## config.mk

```make
export PLATFORM = ihp-sg13g2
export DESIGN_NAME = serial_sub_8bit
export DESIGN_NICKNAME = d
export VERILOG_FILES = /design/src/rtl/serial_sub_8bit_pkg.sv /design/src/rtl/serial_sub_8bit_sub_full.sv /design/src/rtl/serial_sub_8bit.sv
export SDC_FILE = /design/constraint.sdc
export NUM_CORES = 1
export LEC_CHECK = 0
export ABC_AREA = 1
export BUFFER_PORTS_ARGS = -buffer_cell sg13g2_buf_2
export CORE_MARGIN = 35
export CORE_UTILIZATION = 50
export DETAILED_ROUTE_END_ITERATION = 8
export PLACE_DENSITY = 0.84
export SLEW_MARGIN = 15
export SYNTH_ARGS = -nofsm -noshare
export SYNTH_HDL_FRONTEND = slang
export SYNTH_SLANG_ARGS = --single-unit
```

## constraint.sdc

```tcl
create_clock -name clk -period 0.96 [get_ports clk]
set_input_delay 0.048 -clock clk [delete_from_list [all_inputs] [get_ports clk]]
set_output_delay 0.048 -clock clk [all_outputs]
set_load 0.02 [all_outputs]
```

## src/rtl/serial_sub_8bit_pkg.sv

```systemverilog
// Shared constants for the bit-serial subtractor: FSM encoding and default width.
package serial_sub_8bit_pkg;

    localparam logic [1:0] ST_IDLE = 2'd0;
    localparam logic [1:0] ST_RUN  = 2'd1;
    localparam logic [1:0] ST_DONE = 2'd2;

    localparam int DEF_WIDTH = 8;

endpackage

```

## src/rtl/serial_sub_8bit_sub_full.sv

```systemverilog
// 1-bit full-subtractor cell: diff = a ^ b ^ bin, borrow out when a < b + bin.
// Purely combinational, zero latency, no flow control.
module sub_full (
    input  logic a,
    input  logic b,
    input  logic bin,
    output logic diff,
    output logic b_out
);

    logic w_axb;

    assign w_axb = a ^ b;
    assign diff  = w_axb ^ bin;
    assign b_out = (~a & b) | (~w_axb & bin);

endmodule

```

## src/rtl/serial_sub_8bit.sv

```systemverilog
// Bit-serial diff = a - b - bin, LSB first, one full-subtractor cell, WIDTH cycles per op.
// done pulses WIDTH edges after the accepted start; start is ignored while busy.
module serial_sub_8bit
    import serial_sub_8bit_pkg::*;
#(
    parameter int WIDTH = DEF_WIDTH,
    parameter int CNT_W = 3
) (
    input  logic             clk,
    input  logic             rst,
    input  logic             start,
    input  logic [WIDTH-1:0] a,
    input  logic [WIDTH-1:0] b,
    input  logic             bin,
    output logic             busy,
    output logic             done,
    output logic [WIDTH-1:0] diff_r,
    output logic             bout_r
);

    logic [1:0]       r_state;
    logic [CNT_W-1:0] r_cnt;
    logic [WIDTH-1:0] r_a_sh;
    logic [WIDTH-1:0] r_b_sh;
    logic             r_brw;
    // Holds the WIDTH-1 low result bits; the last bit joins them at commit.
    logic [WIDTH-2:0] r_res_sh;

    logic w_d;
    logic w_brw_next;
    logic w_accept;
    logic w_last;

    sub_full u_cell (
        .a     (r_a_sh[0]),
        .b     (r_b_sh[0]),
        .bin   (r_brw),
        .diff  (w_d),
        .b_out (w_brw_next)
    );

    assign w_accept = start && ((r_state == ST_IDLE) || (r_state == ST_DONE));
    assign w_last   = (r_cnt == CNT_W'(WIDTH - 1));

    assign busy = (r_state == ST_RUN);
    assign done = (r_state == ST_DONE);

    always_ff @(posedge clk) begin
        if (rst) begin
            r_state  <= ST_IDLE;
            r_cnt    <= '0;
            r_a_sh   <= '0;
            r_b_sh   <= '0;
            r_brw    <= 1'b0;
            r_res_sh <= '0;
            diff_r   <= '0;
            bout_r   <= 1'b0;
        end else begin
            case (r_state)
                ST_IDLE, ST_DONE: begin
                    if (w_accept) begin
                        r_a_sh  <= a;
                        r_b_sh  <= b;
                        r_brw   <= bin;
                        r_cnt   <= '0;
                        r_state <= ST_RUN;
                    end else begin
                        r_state <= ST_IDLE;
                    end
                end
                ST_RUN: begin
                    r_a_sh   <= {1'b0, r_a_sh[WIDTH-1:1]};
                    r_b_sh   <= {1'b0, r_b_sh[WIDTH-1:1]};
                    r_brw    <= w_brw_next;
                    r_res_sh <= {w_d, r_res_sh[WIDTH-2:1]};
                    r_cnt    <= r_cnt + 1'b1;
                    if (w_last) begin
                        diff_r  <= {w_d, r_res_sh};
                        bout_r  <= w_brw_next;
                        r_state <= ST_DONE;
                    end
                end
                default: r_state <= ST_IDLE;
            endcase
        end
    end

endmodule

```

[Word-level counts from Yosys, hierarchy flattened]
Cells that the tools add are included.
Storage, ports and cells
  register bits: 38
  bits in latches: 0
  bits in writable memories: 0
  ROM bits: 0
  input bits: 20
  output and inout port bits: 11
  word-level logic and storage cells: 39
  memories kept: 0
Operators by class
  add/subtract/negate cells: 1
  multiply operators: 0
  divide/modulo/power cells: 0
  magnitude comparators: 0
  eq/ne operators: 5
  shift-type cells: 0
  multiplexer cells: 11
  bitwise logic cells: 7
  reductions and logical operators: 7
Operators by type and width (count)
  case mux 8 bit (2 select lines): 2
  two-way mux 8 bit: 2
  case mux 3 bit (2 select lines): 1
  case mux 2 bit (2 select lines): 1
  AND reduction 2 bit: 2
  adder 3 x 1 -> 3 bit, second input constant: 1
  equality test 3 bit, second input constant: 1
  two-way mux 3 bit: 1
  bitwise AND 1 bit: 2
  equality test 2 x 1 -> 1 bit, second input constant: 1
  equality test 2 bit, second input constant: 1
  logical NOT 2 bit: 1
  two-way mux 1 bit: 2
  two-way mux 2 bit: 1
  != test 2 x 1 -> 1 bit, second input constant: 1
  != test 2 bit, second input constant: 1
  inverter 1 bit: 2
  case mux 1 bit (2 select lines): 1
  nonzero test 2 bit: 1
  OR reduction 2 bit: 1
  bitwise XOR 1 bit: 2
  logical AND 1 bit: 1
  logical OR 1 bit: 1
  bitwise OR 1 bit: 1

[Logic depth before layout (Yosys ltp)]
Gate-level depths: netlist of run 1.
  word-level depth: 5
  depth in mapped cells: 8
  gate-level depth less buffers: 7

[Modules after synthesis]
A second synthesis of run 1 with hierarchy kept.
Unflattened totals
  cells, all modules: 213
  area, all modules: 3547.2 µm²
By module, submodules not included
  serial_sub_8bit: times used 1, cells each 202, area each 3458.2 µm², seq. area each 1861.6 µm²
  sub_full: times used 1, cells each 11, area each 88.9 µm², seq. area each 0.0 µm²

[Worst setup path after synthesis of run 1]
OpenSTA, ideal clock, no wires.
  path kind: flip-flop to flip-flop
  start: reg r_state[0]
  end: reg r_a_sh[0]
  setup time: 0.124 ns
  data arrival time: 0.703 ns
  data required time: 0.836 ns
  path slack: 0.133 ns
  cell stages (with the launch flop): 9
  buffers on the path: 1
  period minus slack after synthesis: 0.827 ns
  cell sequence: dfrbpq_1 -> inv_2 -> nand2_2 -> inv_1 -> nor2_2 -> inv_4 -> buf_8 -> nor2_1 -> nor3_2
On the way
  word-level cells in the longest chain between the ends: 5
  elaborated cells on any way between the ends: 10
  classes of those cells: eq/ne (3); mux (1); reduce/logical (6)
RTL lines
  start: declaration: RTL line serial_sub_8bit.sv:21  | logic [1:0] r_state;
  start signal: assignment: RTL line serial_sub_8bit.sv:50  | r_state <= ST_IDLE;
  start signal: assignment: RTL line serial_sub_8bit.sv:66  | r_state <= ST_RUN;
  start signal: assignment: RTL line serial_sub_8bit.sv:68  | r_state <= ST_IDLE;
  equality test 2 bit or logical NOT 2 bit (tied branches): RTL line serial_sub_8bit.sv:42, serial_sub_8bit.sv:59
  logical OR 1 bit: RTL line serial_sub_8bit.sv:42  | assign w_accept = start && ((r_state == ST_IDLE) || (r_state == ST_DONE));
  logical AND 1 bit: RTL line serial_sub_8bit.sv:42
  != test 2 bit (no line)
  AND reduction 2 bit (no line)
  end signal: assignment: RTL line serial_sub_8bit.sv:72  | r_a_sh <= {1'b0, r_a_sh[WIDTH-1:1]};
  end: declaration: RTL line serial_sub_8bit.sv:23  | logic [WIDTH-1:0] r_a_sh;
Several ways; a longest one is shown, not always the timed one.
A chain may end at the register's enable or synchronous reset.

[Final worst setup path of run 1]
  start: reg r_cnt[1]
  end: reg bout_r
On the way
  word-level cells in the longest chain between the ends: 2
RTL lines
  start: declaration: RTL line serial_sub_8bit.sv:22  | logic [CNT_W-1:0] r_cnt;
  start signal: assignment: RTL line serial_sub_8bit.sv:76  | r_cnt <= r_cnt + 1'b1;
  equality test 3 bit: RTL line serial_sub_8bit.sv:43  | assign w_last = (r_cnt == CNT_W'(WIDTH - 1));
  AND reduction 2 bit (no line)
  end signal: assignment: RTL line serial_sub_8bit.sv:79  | bout_r <= w_brw_next;
  end: declaration: RTL line serial_sub_8bit.sv:18  | output logic bout_r
No other way between the ends.

==> results of run 1 <==
[registers in the layout, indices dropped and copies added (netlist names)]
signal    count
bout_r        1
r_cnt         3
r_res_sh      7
diff_r        8
r_brw         1
r_a_sh        8
r_b_sh        8
r_state       2
[stage by stage]
stage / utilization (%) / instance area (um^2) / setup WS (ns) / hold slack, ns / power [mW]
2_1_floorplan: - / 3550 / 0.133 / 0.101 / 2.52
6_report: 68.1 / 4150 / 0.0280 / 0.0433 / 3.32
3_3_place_gp: 64.5 / 3930 / 0.0867 / 0.250 / 2.62
5_1_grt: 68.1 / 4150 / -0.0448 / 0.0283 / 3.44
3_5_place_dp: 64.5 / 3930 / 0.0415 / 0.269 / 2.63
4_1_cts: 67.0 / 4080 / 0.0215 / 0.0357 / 3.31
[cell families (layout without fill, tap and decap cells)]
family | count (synthesis) | in the layout | share of synthesized area, %
compound gates | 39 | 39 | 11.0
buf+inv | 22 | 81 | 5.26
flops | 38 | 38 | 56.8
other cells | 1 | 38 | 0.221
simple gates | 99 | 99 | 26.7
[power groups by stage]
stage / Sequential, mW / Clock, mW / Combinational [mW]
floorplan: 2.32 / 0 / 0.205
global placement: 2.32 / 0 / 0.293
detailed placement: 2.33 / 0 / 0.302
CTS: 2.30 / 0.704 / 0.307
global route: 2.31 / 0.764 / 0.365
finish: 2.30 / 0.686 / 0.327
[path summary, 6_finish.rpt]
| kind | end | slack (ns) | start | cells after the start |
|---|---|---|---|---|
| worst max-delay path | bout_r | 0.03 | r_cnt[1] | 6 |
| worst min-delay path | r_b_sh[7] | 0.04 | b[7] | 3 |
| worst max register to register | bout_r | 0.03 | r_cnt[1] | 6 |
| worst min register to register | diff_r[3] | 0.29 | r_res_sh[3] | 2 |
[cell type report]
cell class | instances | area [um^2] | share of cell area, %
clock inverter | 2 | 10.9 | 0.262
sequential | 38 | 1860 | 44.9
timing repair buffer | 58 | 557 | 13.4
multi-input combinational | 138 | 1240 | 29.9
inverter | 12 | 72.6 | 1.75
tie | 38 | 276 | 6.64
clock buffer | 9 | 131 | 3.15
[per-layer routing]
metal	vias to the layer above	part of all wire, %	track usage [%]
Metal5	-	0	0
Metal4	0	0.90	0
Metal3	9	41	5.65
Metal2	650	58	9.88
Metal1	852	-	-
[worst min-delay path, cell delays in order]
cell	delay, ns
buf_2	0.06
a22oi_1	0.08
nor2_1	0.04
[what timing repair did]
item / 4_1_cts / 5_1_grt
cloned: 0 / 0
setup buffers: 1 / 3
pin swaps: 1 / 2
gates resized for setup: 1 / 6
endpoints found under the setup margin: 1 / 13
[cell usage in the layout, fill, tap and decap left out, types with 2 or more instances in the layout]
cell / netlist / routed
nor2_1: 25 / 24
nand2_2: 2 / 2
buf_8: 1 / 4
inv_1: 10 / 12
buf_4: 1 / 11
nand3_1: 10 / 10
o21ai_1: 24 / 24
nor2_2: 3 / 4
nand2b_1: 2 / 2
dfrbpq_1: 38 / 37
buf_2: 2 / 31
nor3_1: 19 / 19
a21oi_1: 12 / 12
nand2_1: 28 / 28
buf_1: 6 / 21
a22oi_1: 2 / 2
nor3_2: 9 / 9
tiehi: 1 / 38
==> metrics.md, run 1 <==
| Metric | Value |
|---|---|
| CP Data Required Time | 1.06 ns |
| Die footprint | about 0.023 mm^2 |
| Switch Pwr | 565 uW |
| Synth Instances | slightly below 200 |
| Count leader, synth | dfrbpq_1 |
| Crit path largest cell delay | around 0.21 ns |
| CTS buffer count | 9 |
| Critical path type | reg -> reg |
| Area growth syn-to-layout | 26.6% |
| Clock skew | around 0.004 ns |
| Fillers | slightly above 300 |
| Slowest CP cell | dfrbpq_1 |
| Flops & latches, synth | 38 |
| Delay-heaviest family, CP | simple AND/OR/NAND/NOR gates |
| CTS Buffer Depth | 2 |
| Max Cap Viol | 0 |
| Buf/Inv on CP | 0 |
| Largest net degree at the start of global routing | 9 |
| Post-synth top area cell | dfrbpq_1 |
| All-layer global routing usage | 3.77% |
| DR iter-0 viols | roughly 110 |
| Crit-path cells | nand2_1, nor2_2, nand2_2, nor2_2, nand2b_1, nand2_1 |
| Crit-path max FO | 8 |
| Share of post-route cells with drive strength above 1 | between 20 and 25% |
| Gpl congestion | 0.486 |
| Nets | 315 |
| Drt pass-1 iters | 4 |
| Initial antenna violation count | 0 |
| H-Tree Depth | 3 |
| Final min period | 0.932 ns |
| Metal4 routed WL | around 56 um |
| DR WL/cell | 21.1 um |
| Fin crit share | a little over nine tenths |
| Cts hold-fix bufs | 0 |
| Slew Viols, Final | 0 |
| Initial Util | 53.8% |
| Syn avg cell area | 16.5 um^2 |
| Clock root buffer | buf_4 |
| Clock-pin slew on the worst setup and hold paths | approximately 0.040 ns |
| Die H | ~150 um |
| Netlist cell types | 22 |
| Seq pwr share | between 60 and 70% |
| Io pins | 31 |
| Post-synth top cells | 38 x dfrbpq_1, 28 x nand2_1, 25 x nor2_1 |
| Setup crit end kind | flip-flop |
| DR vias | 1,511 |
| Internal power | between 2 and 3 mW |
| Power per cell area | ~800 mW/mm^2 |
| GRT Residual Overflow | 0 |
| Yosys top cell area share | a little under three fifths |
| Main synth FF type | dfrbpq_1 |
| VDD IR max | roughly 5.6 mV |
| Fmax | about 1100 MHz |
| Total core area | around 0.006 mm^2 |
| Min-Delay Path Class | in -> reg |
| Die W | around 150 um |
| Vias in the first global route | 1,549 |
| CP Launch Type | flip-flop |
| Number of placed instances, taps included | between 200 and 300 |
| DP Wirelength | approximately 4800 um |
| Setup TNS | 0 ns |
| Outcome | completed |
| Final Hold Viols | 0 |
| TritonCTS clock tree | built |
| Final setup viols | 0 |
| Routed Wire Length | between 6000 and 7000 um |
| Vias/cell | 5.12 |
| Switching share of power | roughly 17% |
| WL Metal2 | 3630 um |
| Logic gate share of total power | under 10% |
| Clock latency on the worst-skew pair | 0.22 ns |
| # DRC | 0 |
| Slew headroom | 92.6% |
| Final Non-Filler Cells | about 300 |
| Wire length on Metal3 | about 2500 um |
| Part of the Yosys area used for sequential elements | 56.8% |
| Post-Synthesis Cell Area | between 0.003 and 0.004 mm^2 |
| Clock share of power | 20.7% |
| # diodes | 0 |
| Worst slew pin tran | approximately 0.19 ns |
| Ranking of synthesized cells by area | dfrbpq_1 57%, o21ai_1 6.6%, nand2_1 6.2% |
| Sink Count | 38 |
| IO buf count | 30 |
| Synth warn | 1 |
| First-pass GRT wire length | just over 9000 um |
| TAP cells | 0 |
| Arrival time at the worst endpoint | a little over 1 ns |
| Max-fanout violation count | 0 |
| P_leak | roughly 140 nW |
| FP Rows | 20 |
| Post-detailed-route count of antenna-violating nets | 0 |
Power figures use the tool's default switching activity.
==> run 2, diff against run 1 <==
- ABC_AREA: 1 -> not set
- CORE_ASPECT_RATIO: not set -> 1.75
- PLACE_DENSITY: 0.84 -> 0.83
==> metrics.md, run 2 <==
| Metric | Value |
|---|---|
| Routed Wire Length | 6160 um |
| CP Data Required Time | ~1.1 ns |
| Largest net degree at the start of global routing | 9 |
| XOR/XNOR share of the synthesized area | 1.26% |
| DR WL/cell | 22.1 um |
| DR iter-0 viols | 69 |
| Worst slew pin tran | approximately 0.20 ns |
| Unrepaired setup endpoints after global routing | yes |
| Setup ws final | 0.0394 ns |
| Simple logic cell fraction of the synthesized area | 23.1% |
| Die W | between 100 and 150 um |
| Netlist cell types | 27 |
| Ranking of synthesized cells by area | dfrbpq_1 54%, nand2_1 7.2%, nor2_1 6.3% |
| Post-Synthesis Cell Area | ~0.0034 mm^2 |
| Yosys top cell area share | between 50 and 60% |
| Clock-pin slew on the worst setup and hold paths | 0.04 ns |
| Compound-Gate Fraction of Synth Area | ~7.2% |
| Slowest CP cell | dfrbpq_1 |
| Slew Viols, Final | 0 |
| Final min period | 0.921 ns |
| CTS buffer count | 9 |
| Largest registers | diff_r (8), r_a_sh (8), r_b_sh (8) |
| Switch Pwr | between 500 and 600 uW |
| Synth warn | 1 |
| Die footprint | roughly 0.024 mm^2 |
| Crit-path cells | nand2b_2, buf_2, or2_1, buf_8, nand2_1, a21oi_2 |
| Count leader, synth | dfrbpq_1 |
| Logic gate share of total power | between 10% and 20% |
| Most frequent cells in the layout | 38 x tiehi, 37 x dfrbpq_1, 34 x buf_2 |
| Fin crit share | approximately 96% |
| Fmax | about 1100 MHz |
| Sink Count | 38 |
| Clock root buffer | buf_4 |
| First-pass GRT wire length | about 9500 um |
| Seq pwr share | between 60 and 70% |
| Outcome | completed |
| Main synth FF type | dfrbpq_1 |
| Setup WS pre-CTS | between 0.03 and 0.04 ns |
| All-layer global routing usage | under 10% |
| Power per cell area | 783 mW/mm^2 |
| # diodes | 0 |
| Crit path largest cell delay | around 0.17 ns |
| Max Cap Viol | 0 |
| Main combinational cell family by area after synthesis | simple AND/OR/NAND/NOR gates |
| Flops & latches, synth | 38 |
| Fillers | between 300 and 400 |
| CTS Buffer Depth | 2 |
| Initial antenna violation count | 0 |
| Post-synth top cells | 38 x dfrbpq_1, 34 x nand2_1, 30 x nor2_1 |
| Mux share of post-synthesis cell area | ~8% |
| P_leak | about 170 nW |
| Wire length on Metal3 | between 2000 and 2500 um |
| DR vias | between 1,000 and 1,500 |
| Clock share of power | 21.3% |
| Fin util | between 60% and 70% |
| IO buf count | 30 |
| Die H | between 150 and 200 um |
| TAP cells | 0 |
| H-Tree Depth | 3 |
| WL Metal2 | 3820 um |
| Max-fanout violation count | 0 |
| Vias in the first global route | ~1,400 |
| FP Rows | 28 |
| Drt pass-1 iters | 4 |
| Post-detailed-route count of antenna-violating nets | 0 |
| Clock latency on the worst-skew pair | between 0.2 and 0.25 ns |
| Delay-heaviest family, CP | simple AND/OR/NAND/NOR gates |
| Final Hold Viols | 0 |
| Arrival time at the worst endpoint | about 1.0 ns |
| Synth Instances | 188 |
| DP Wirelength | 4800 um |
| Min-Delay Path Class | in -> reg |
| Part of the Yosys area used for sequential elements | approximately 54% |
| Slew headroom | 92.2% |
| Setup crit end kind | flip-flop |
| Post-synth top area cell | dfrbpq_1 |
| Critical path type | reg -> reg |
| # DRC | 0 |
| GRT Residual Overflow | 0 |
| Internal power | roughly 2.8 mW |
| Total core area | approximately 0.0066 mm^2 |
| Crit-path max FO | 8 |
| Clock skew | 0.00324 ns |
| Metal4 routed WL | 43 um |
| Buf/Inv on CP | 2 |
| Syn avg cell area | around 18 um^2 |
| TritonCTS clock tree | built |
| Nets | 299 |
| Most common cell after layout, fill and taps aside | tiehi |
| VDD IR max | roughly 7.4 mV |
| Switching share of power | between 10% and 20% |
| CP Launch Type | flip-flop |
| Vias/cell | just over 5 |
| Area growth syn-to-layout | 22.8% |
| Final setup viols | 0 |
| Io pins | 31 |
| Share of post-route cells with drive strength above 1 | between 20 and 30% |
| Gpl congestion | ~0.5 |
| Initial Util | 52.1% |
[run 2: changes by cell type after synthesis, moves of 4 or more]
| cell | before | now |
|---|---|---|
| a21oi_1 | 12 | 20 |
| inv_1 | 10 | 0 |
| mux2_1 | 0 | 6 |
| mux2_2 | 0 | 8 |
| nand2_1 | 28 | 34 |
| nand3_1 | 10 | 1 |
| nor2_1 | 25 | 30 |
| nor2_2 | 3 | 7 |
| nor3_1 | 19 | 8 |
| o21ai_1 | 24 | 1 |
[run 2: cell type report]
type | count | area [um^2] | area share (%)
Timing Repair Buffer | 55 | 557 | 13.2
Multi-Input combinational cell | 136 | 1370 | 32.5
Clock buffer | 9 | 131 | 3.09
Sequential cell | 38 | 1860 | 44.1
Tie cell | 38 | 276 | 6.52
Inverter | 1 | 18.1 | 0.429
Clock inverter | 2 | 10.9 | 0.257
[run 2: repair_timing]
item / CTS / global route
endpoints found under the setup margin: 1 / 10
hold endpoints to repair: 0 / 1
gates resized for setup: 2 / 13
hold buffers: 0 / 1
setup buffers: 2 / 2
pin swaps: 0 / 1
cloned: 0 / 0
[run 2: path summary, 6_finish.rpt]
path | startpoint | end | slack (ns) | cells after the start
setup / recovery | r_state[1] | diff_r[0] | 0.04 | 6
hold / removal | a[7] | r_a_sh[7] | 0.03 | 3
setup reg to reg | r_state[1] | diff_r[0] | 0.04 | 6
hold reg to reg | diff_r[2] | diff_r[2] | 0.30 | 2
[run 2: cells by family (layout without fill, tap and decap cells)]
group                  Yosys count  count (layout)
other                            1              38
buffers and inverters           13              67
AND/OR/NAND/NOR                 93              93
flip-flops                      38              38
multiplexers                    14              14
XOR/XNOR                         3               3
AO/OA/AOI/OAI                   26              26
[run 2: metrics by stage]
| step | TNS (ns) | total power [mW] | area, um^2 | hold WS, ns | cells |
|---|---|---|---|---|---|
| global route | -0.0665 | 3.43 | 4230 | 0.0109 | 279 |
| CTS | 0 | 3.32 | 4140 | 0.00302 | 276 |
| global placement | 0 | 2.60 | 3960 | 0.246 | 263 |
| finish | 0 | 3.31 | 4230 | 0.0267 | 279 |
| detailed placement | 0 | 2.61 | 3960 | 0.241 | 263 |
| floorplan | 0 | 2.55 | 3710 | 0.176 | 225 |
[run 2: power by group through the flow]
stage	Clock, mW	Combinational (mW)	Sequential (mW)
final	0.706	0.339	2.27
after global routing	0.788	0.374	2.27
after CTS	0.724	0.327	2.26
after detailed placement	0	0.318	2.29
after global placement	0	0.310	2.29
after floorplan	0	0.265	2.28
[run 2: worst register-to-register path, stage by stage, from the launching register on]
cell      delay (ns)
dfrbpq_1        0.17
nand2b_2        0.17
buf_2           0.12
or2_1           0.13
buf_8           0.10
nand2_1         0.05
a21oi_2         0.06
[run 2: per-layer routing]
| metal | track usage (%) | vias up | share of wire [%] |
|---|---|---|---|
| Metal5 | 0 | - | 0 |
| Metal4 | 0 | 0 | 0.70 |
| Metal3 | 4.80 | 18 | 37 |
| Metal2 | 10.8 | 587 | 62 |
| Metal1 | - | 799 | - |
==> run 3, diff against run 2 <==
- CORE_UTILIZATION: 50 -> 40
- PLACE_DENSITY: 0.83 -> 0.7
==> metrics.md, run 3 (synthesized netlist as in run 2, its figures left out) <==
| Metric | Value |
|---|---|
| Outcome | completed |
| Crit Reg-Reg Endpoint | diff_r[5] |
| Initial antenna violation count | 0 |
| Fin crit share | ~96% |
| Buf/Inv on CP | 2 |
| Crit-path cells | nand2b_2, buf_1, or2_1, buf_4, nand2_1, a21oi_1 |
| Most common cell after layout, fill and taps aside | tiehi |
| Unrepaired setup endpoints after global routing | yes |
| Drt pass-1 iters | 4 |
| Gpl congestion | a little under 0.5 |
| CP Launch Type | flip-flop |
| Critical path type | reg -> reg |
| Tot Pwr | about 3.3 mW |
| GRT Residual Overflow | 0 |
| Worst slew pin tran | ~0.19 ns |
| Clock skew | ~0.004 ns |
| Io pins | 31 |
| Routed Wire Length | 6100 um |
| Number of placed instances, taps included | about 260 |
| Max Cap Viol | 0 |
| Most frequent cells in the layout | 38 x tiehi, 37 x dfrbpq_1, 34 x nand2_1, 34 x buf_2, 30 x nor2_1 |
| Die H | 193 um |
| Post-detailed-route count of antenna-violating nets | 0 |
| DR iter-0 viols | 46 |
| Crit Reg-Reg Startpoint | r_state[1] |
| Hold path endpoint | r_b_sh[7] |
| Power per cell area | ~800 mW/mm^2 |
| Largest registers | diff_r (8), r_a_sh (8), r_b_sh (8) |
| Share of post-route cells with drive strength above 1 | 26.6% |
| Sink Count | 38 |
| P_leak | 271 nW |
| FP Rows | 31 |
| Area growth syn-to-layout | 20.0% |
| Max-fanout violation count | 0 |
| Crit path largest cell delay | about 0.18 ns |
| Final Hold Viols | 0 |
| CTS buffer count | 9 |
| Clock-pin slew on the worst setup and hold paths | ~0.040 ns |
| Clock root buffer | buf_4 |
| Reg2reg path depth | 6 |
| All-layer global routing usage | roughly 3.3% |
| Die footprint | about 0.027 mm^2 |
| DP Wirelength | approximately 5000 um |
| Slew Viols, Final | 0 |
| CP Data Required Time | roughly 1.1 ns |
| Slew headroom | slightly above 90% |
| Setup crit end kind | flip-flop |
| Arrival time at the worst endpoint | between 1 and 1.5 ns |
| # diodes | 0 |
| Fmax | around 1100 MHz |
| Final setup viols | 0 |
| Nets | between 200 and 300 |
| VDD IR max | about 5.1 mV |
| Final Non-Filler Cells | about 270 |
| Final min period | between 0.9 and 1 ns |
| Slowest CP cell | dfrbpq_1 |
| Hold path depth | 2 |
| Min-Delay Path Class | in -> reg |
| H-Tree Depth | 3 |
| Initial Util | between 40% and 50% |
| Worst hold start | rst |
| First-pass GRT wire length | approximately 9600 um |
| Clock latency on the worst-skew pair | roughly 0.22 ns |
| Largest net degree at the start of global routing | 9 |
| Vias in the first global route | around 1,500 |
| Crit-path max FO | 8 |
| WHS | 0.0192 ns |
| DR WL/cell | approximately 22 um |
| DR vias | around 1,400 |
| Vias/cell | approximately 4.9 |
| # DRC | 0 |
| Crit path depth | 6 |
| TritonCTS clock tree | built |
| TAP cells | 0 |
| IO buf count | 30 |
| Worst R2R Setup Slack | between 0.03 and 0.04 ns |
| Total core area | ~0.008 mm^2 |
| Delay-heaviest family, CP | simple AND/OR/NAND/NOR gates |
| Die W | 140 um |
| CTS Buffer Depth | 2 |
run 3: changes by cell type in the layout (fill, tap and decap cells not counted):
| cell | delta |
|---|---|
| nor2_2 | -1 |
| buf_1 | -2 |
| buf_8 | -2 |
| dlygate4sd3_1 | -1 |
| nand2_2 | -1 |
| a21oi_1 | +2 |
| nor2_1 | +1 |
| a21oi_2 | -2 |
| nand2_1 | +1 |
run 3: how the worst max path moves through the flow:
stage,from,endpoint,slack (ns)
CTS,r_state[0],r_a_sh[5],0.02
finish,r_state[1],diff_r[5],0.04
floorplan,r_state[0],r_a_sh[2],0.16
global placement,r_state[1],r_b_sh[5],0.07
global route,r_state[1],diff_r[1],-0.02
detailed placement,r_state[0],r_a_sh[5],0.04
run 3: cell type report:
| cell class | count | area (um^2) |
|---|---|---|
| timing repair buffer | 50 | 479 |
| clock buffer | 9 | 131 |
| clock inverter | 2 | 10.9 |
| sequential | 38 | 1860 |
| multi-input combinational | 136 | 1360 |
| inverter | 1 | 18.1 |
| tie | 38 | 276 |
| fill | 495 | 4080 |
run 3: power by group:
group | switching, mW | internal [mW]
Sequential | 0.0329 | 2.24
Combinational | 0.162 | 0.159
Clock | 0.350 | 0.349
run 3: stage by stage:
step,utilization [%],setup TNS [ns],worst slack [ns],cell area (um^2)
detailed placement,48.1,0,0.0405,3950
finish,50.3,0,0.0389,4130
CTS,49.9,0,0.0206,4100
global route,50.3,-0.0791,-0.0176,4130
global placement,48.1,0,0.0653,3950
floorplan,-,0,0.161,3710
run 3: worst reg2reg max path, delay by kind of cell (launching register included):
| family | cells | stage delay [ns] |
|---|---|---|
| AND/OR/NAND/NOR | 3 | 0.35 |
| buffers and inverters | 2 | 0.21 |
| flip-flops | 1 | 0.18 |
| AO/OA/AOI/OAI | 1 | 0.07 |
run 3: timing repair:
item	4_1_cts	5_1_grt
setup endpoints to repair	0	19
gates resized for setup	0	7
endpoints found under the hold margin	0	0
hold buffers	0	0
setup buffers	0	2
run 3: layer usage:
layer | GRT usage, % | routed length, um
Metal5 | 0 | 0
Metal3 | 4.56 | 2380
Metal2 | 9.12 | 3700
Metal4 | 0 | 11
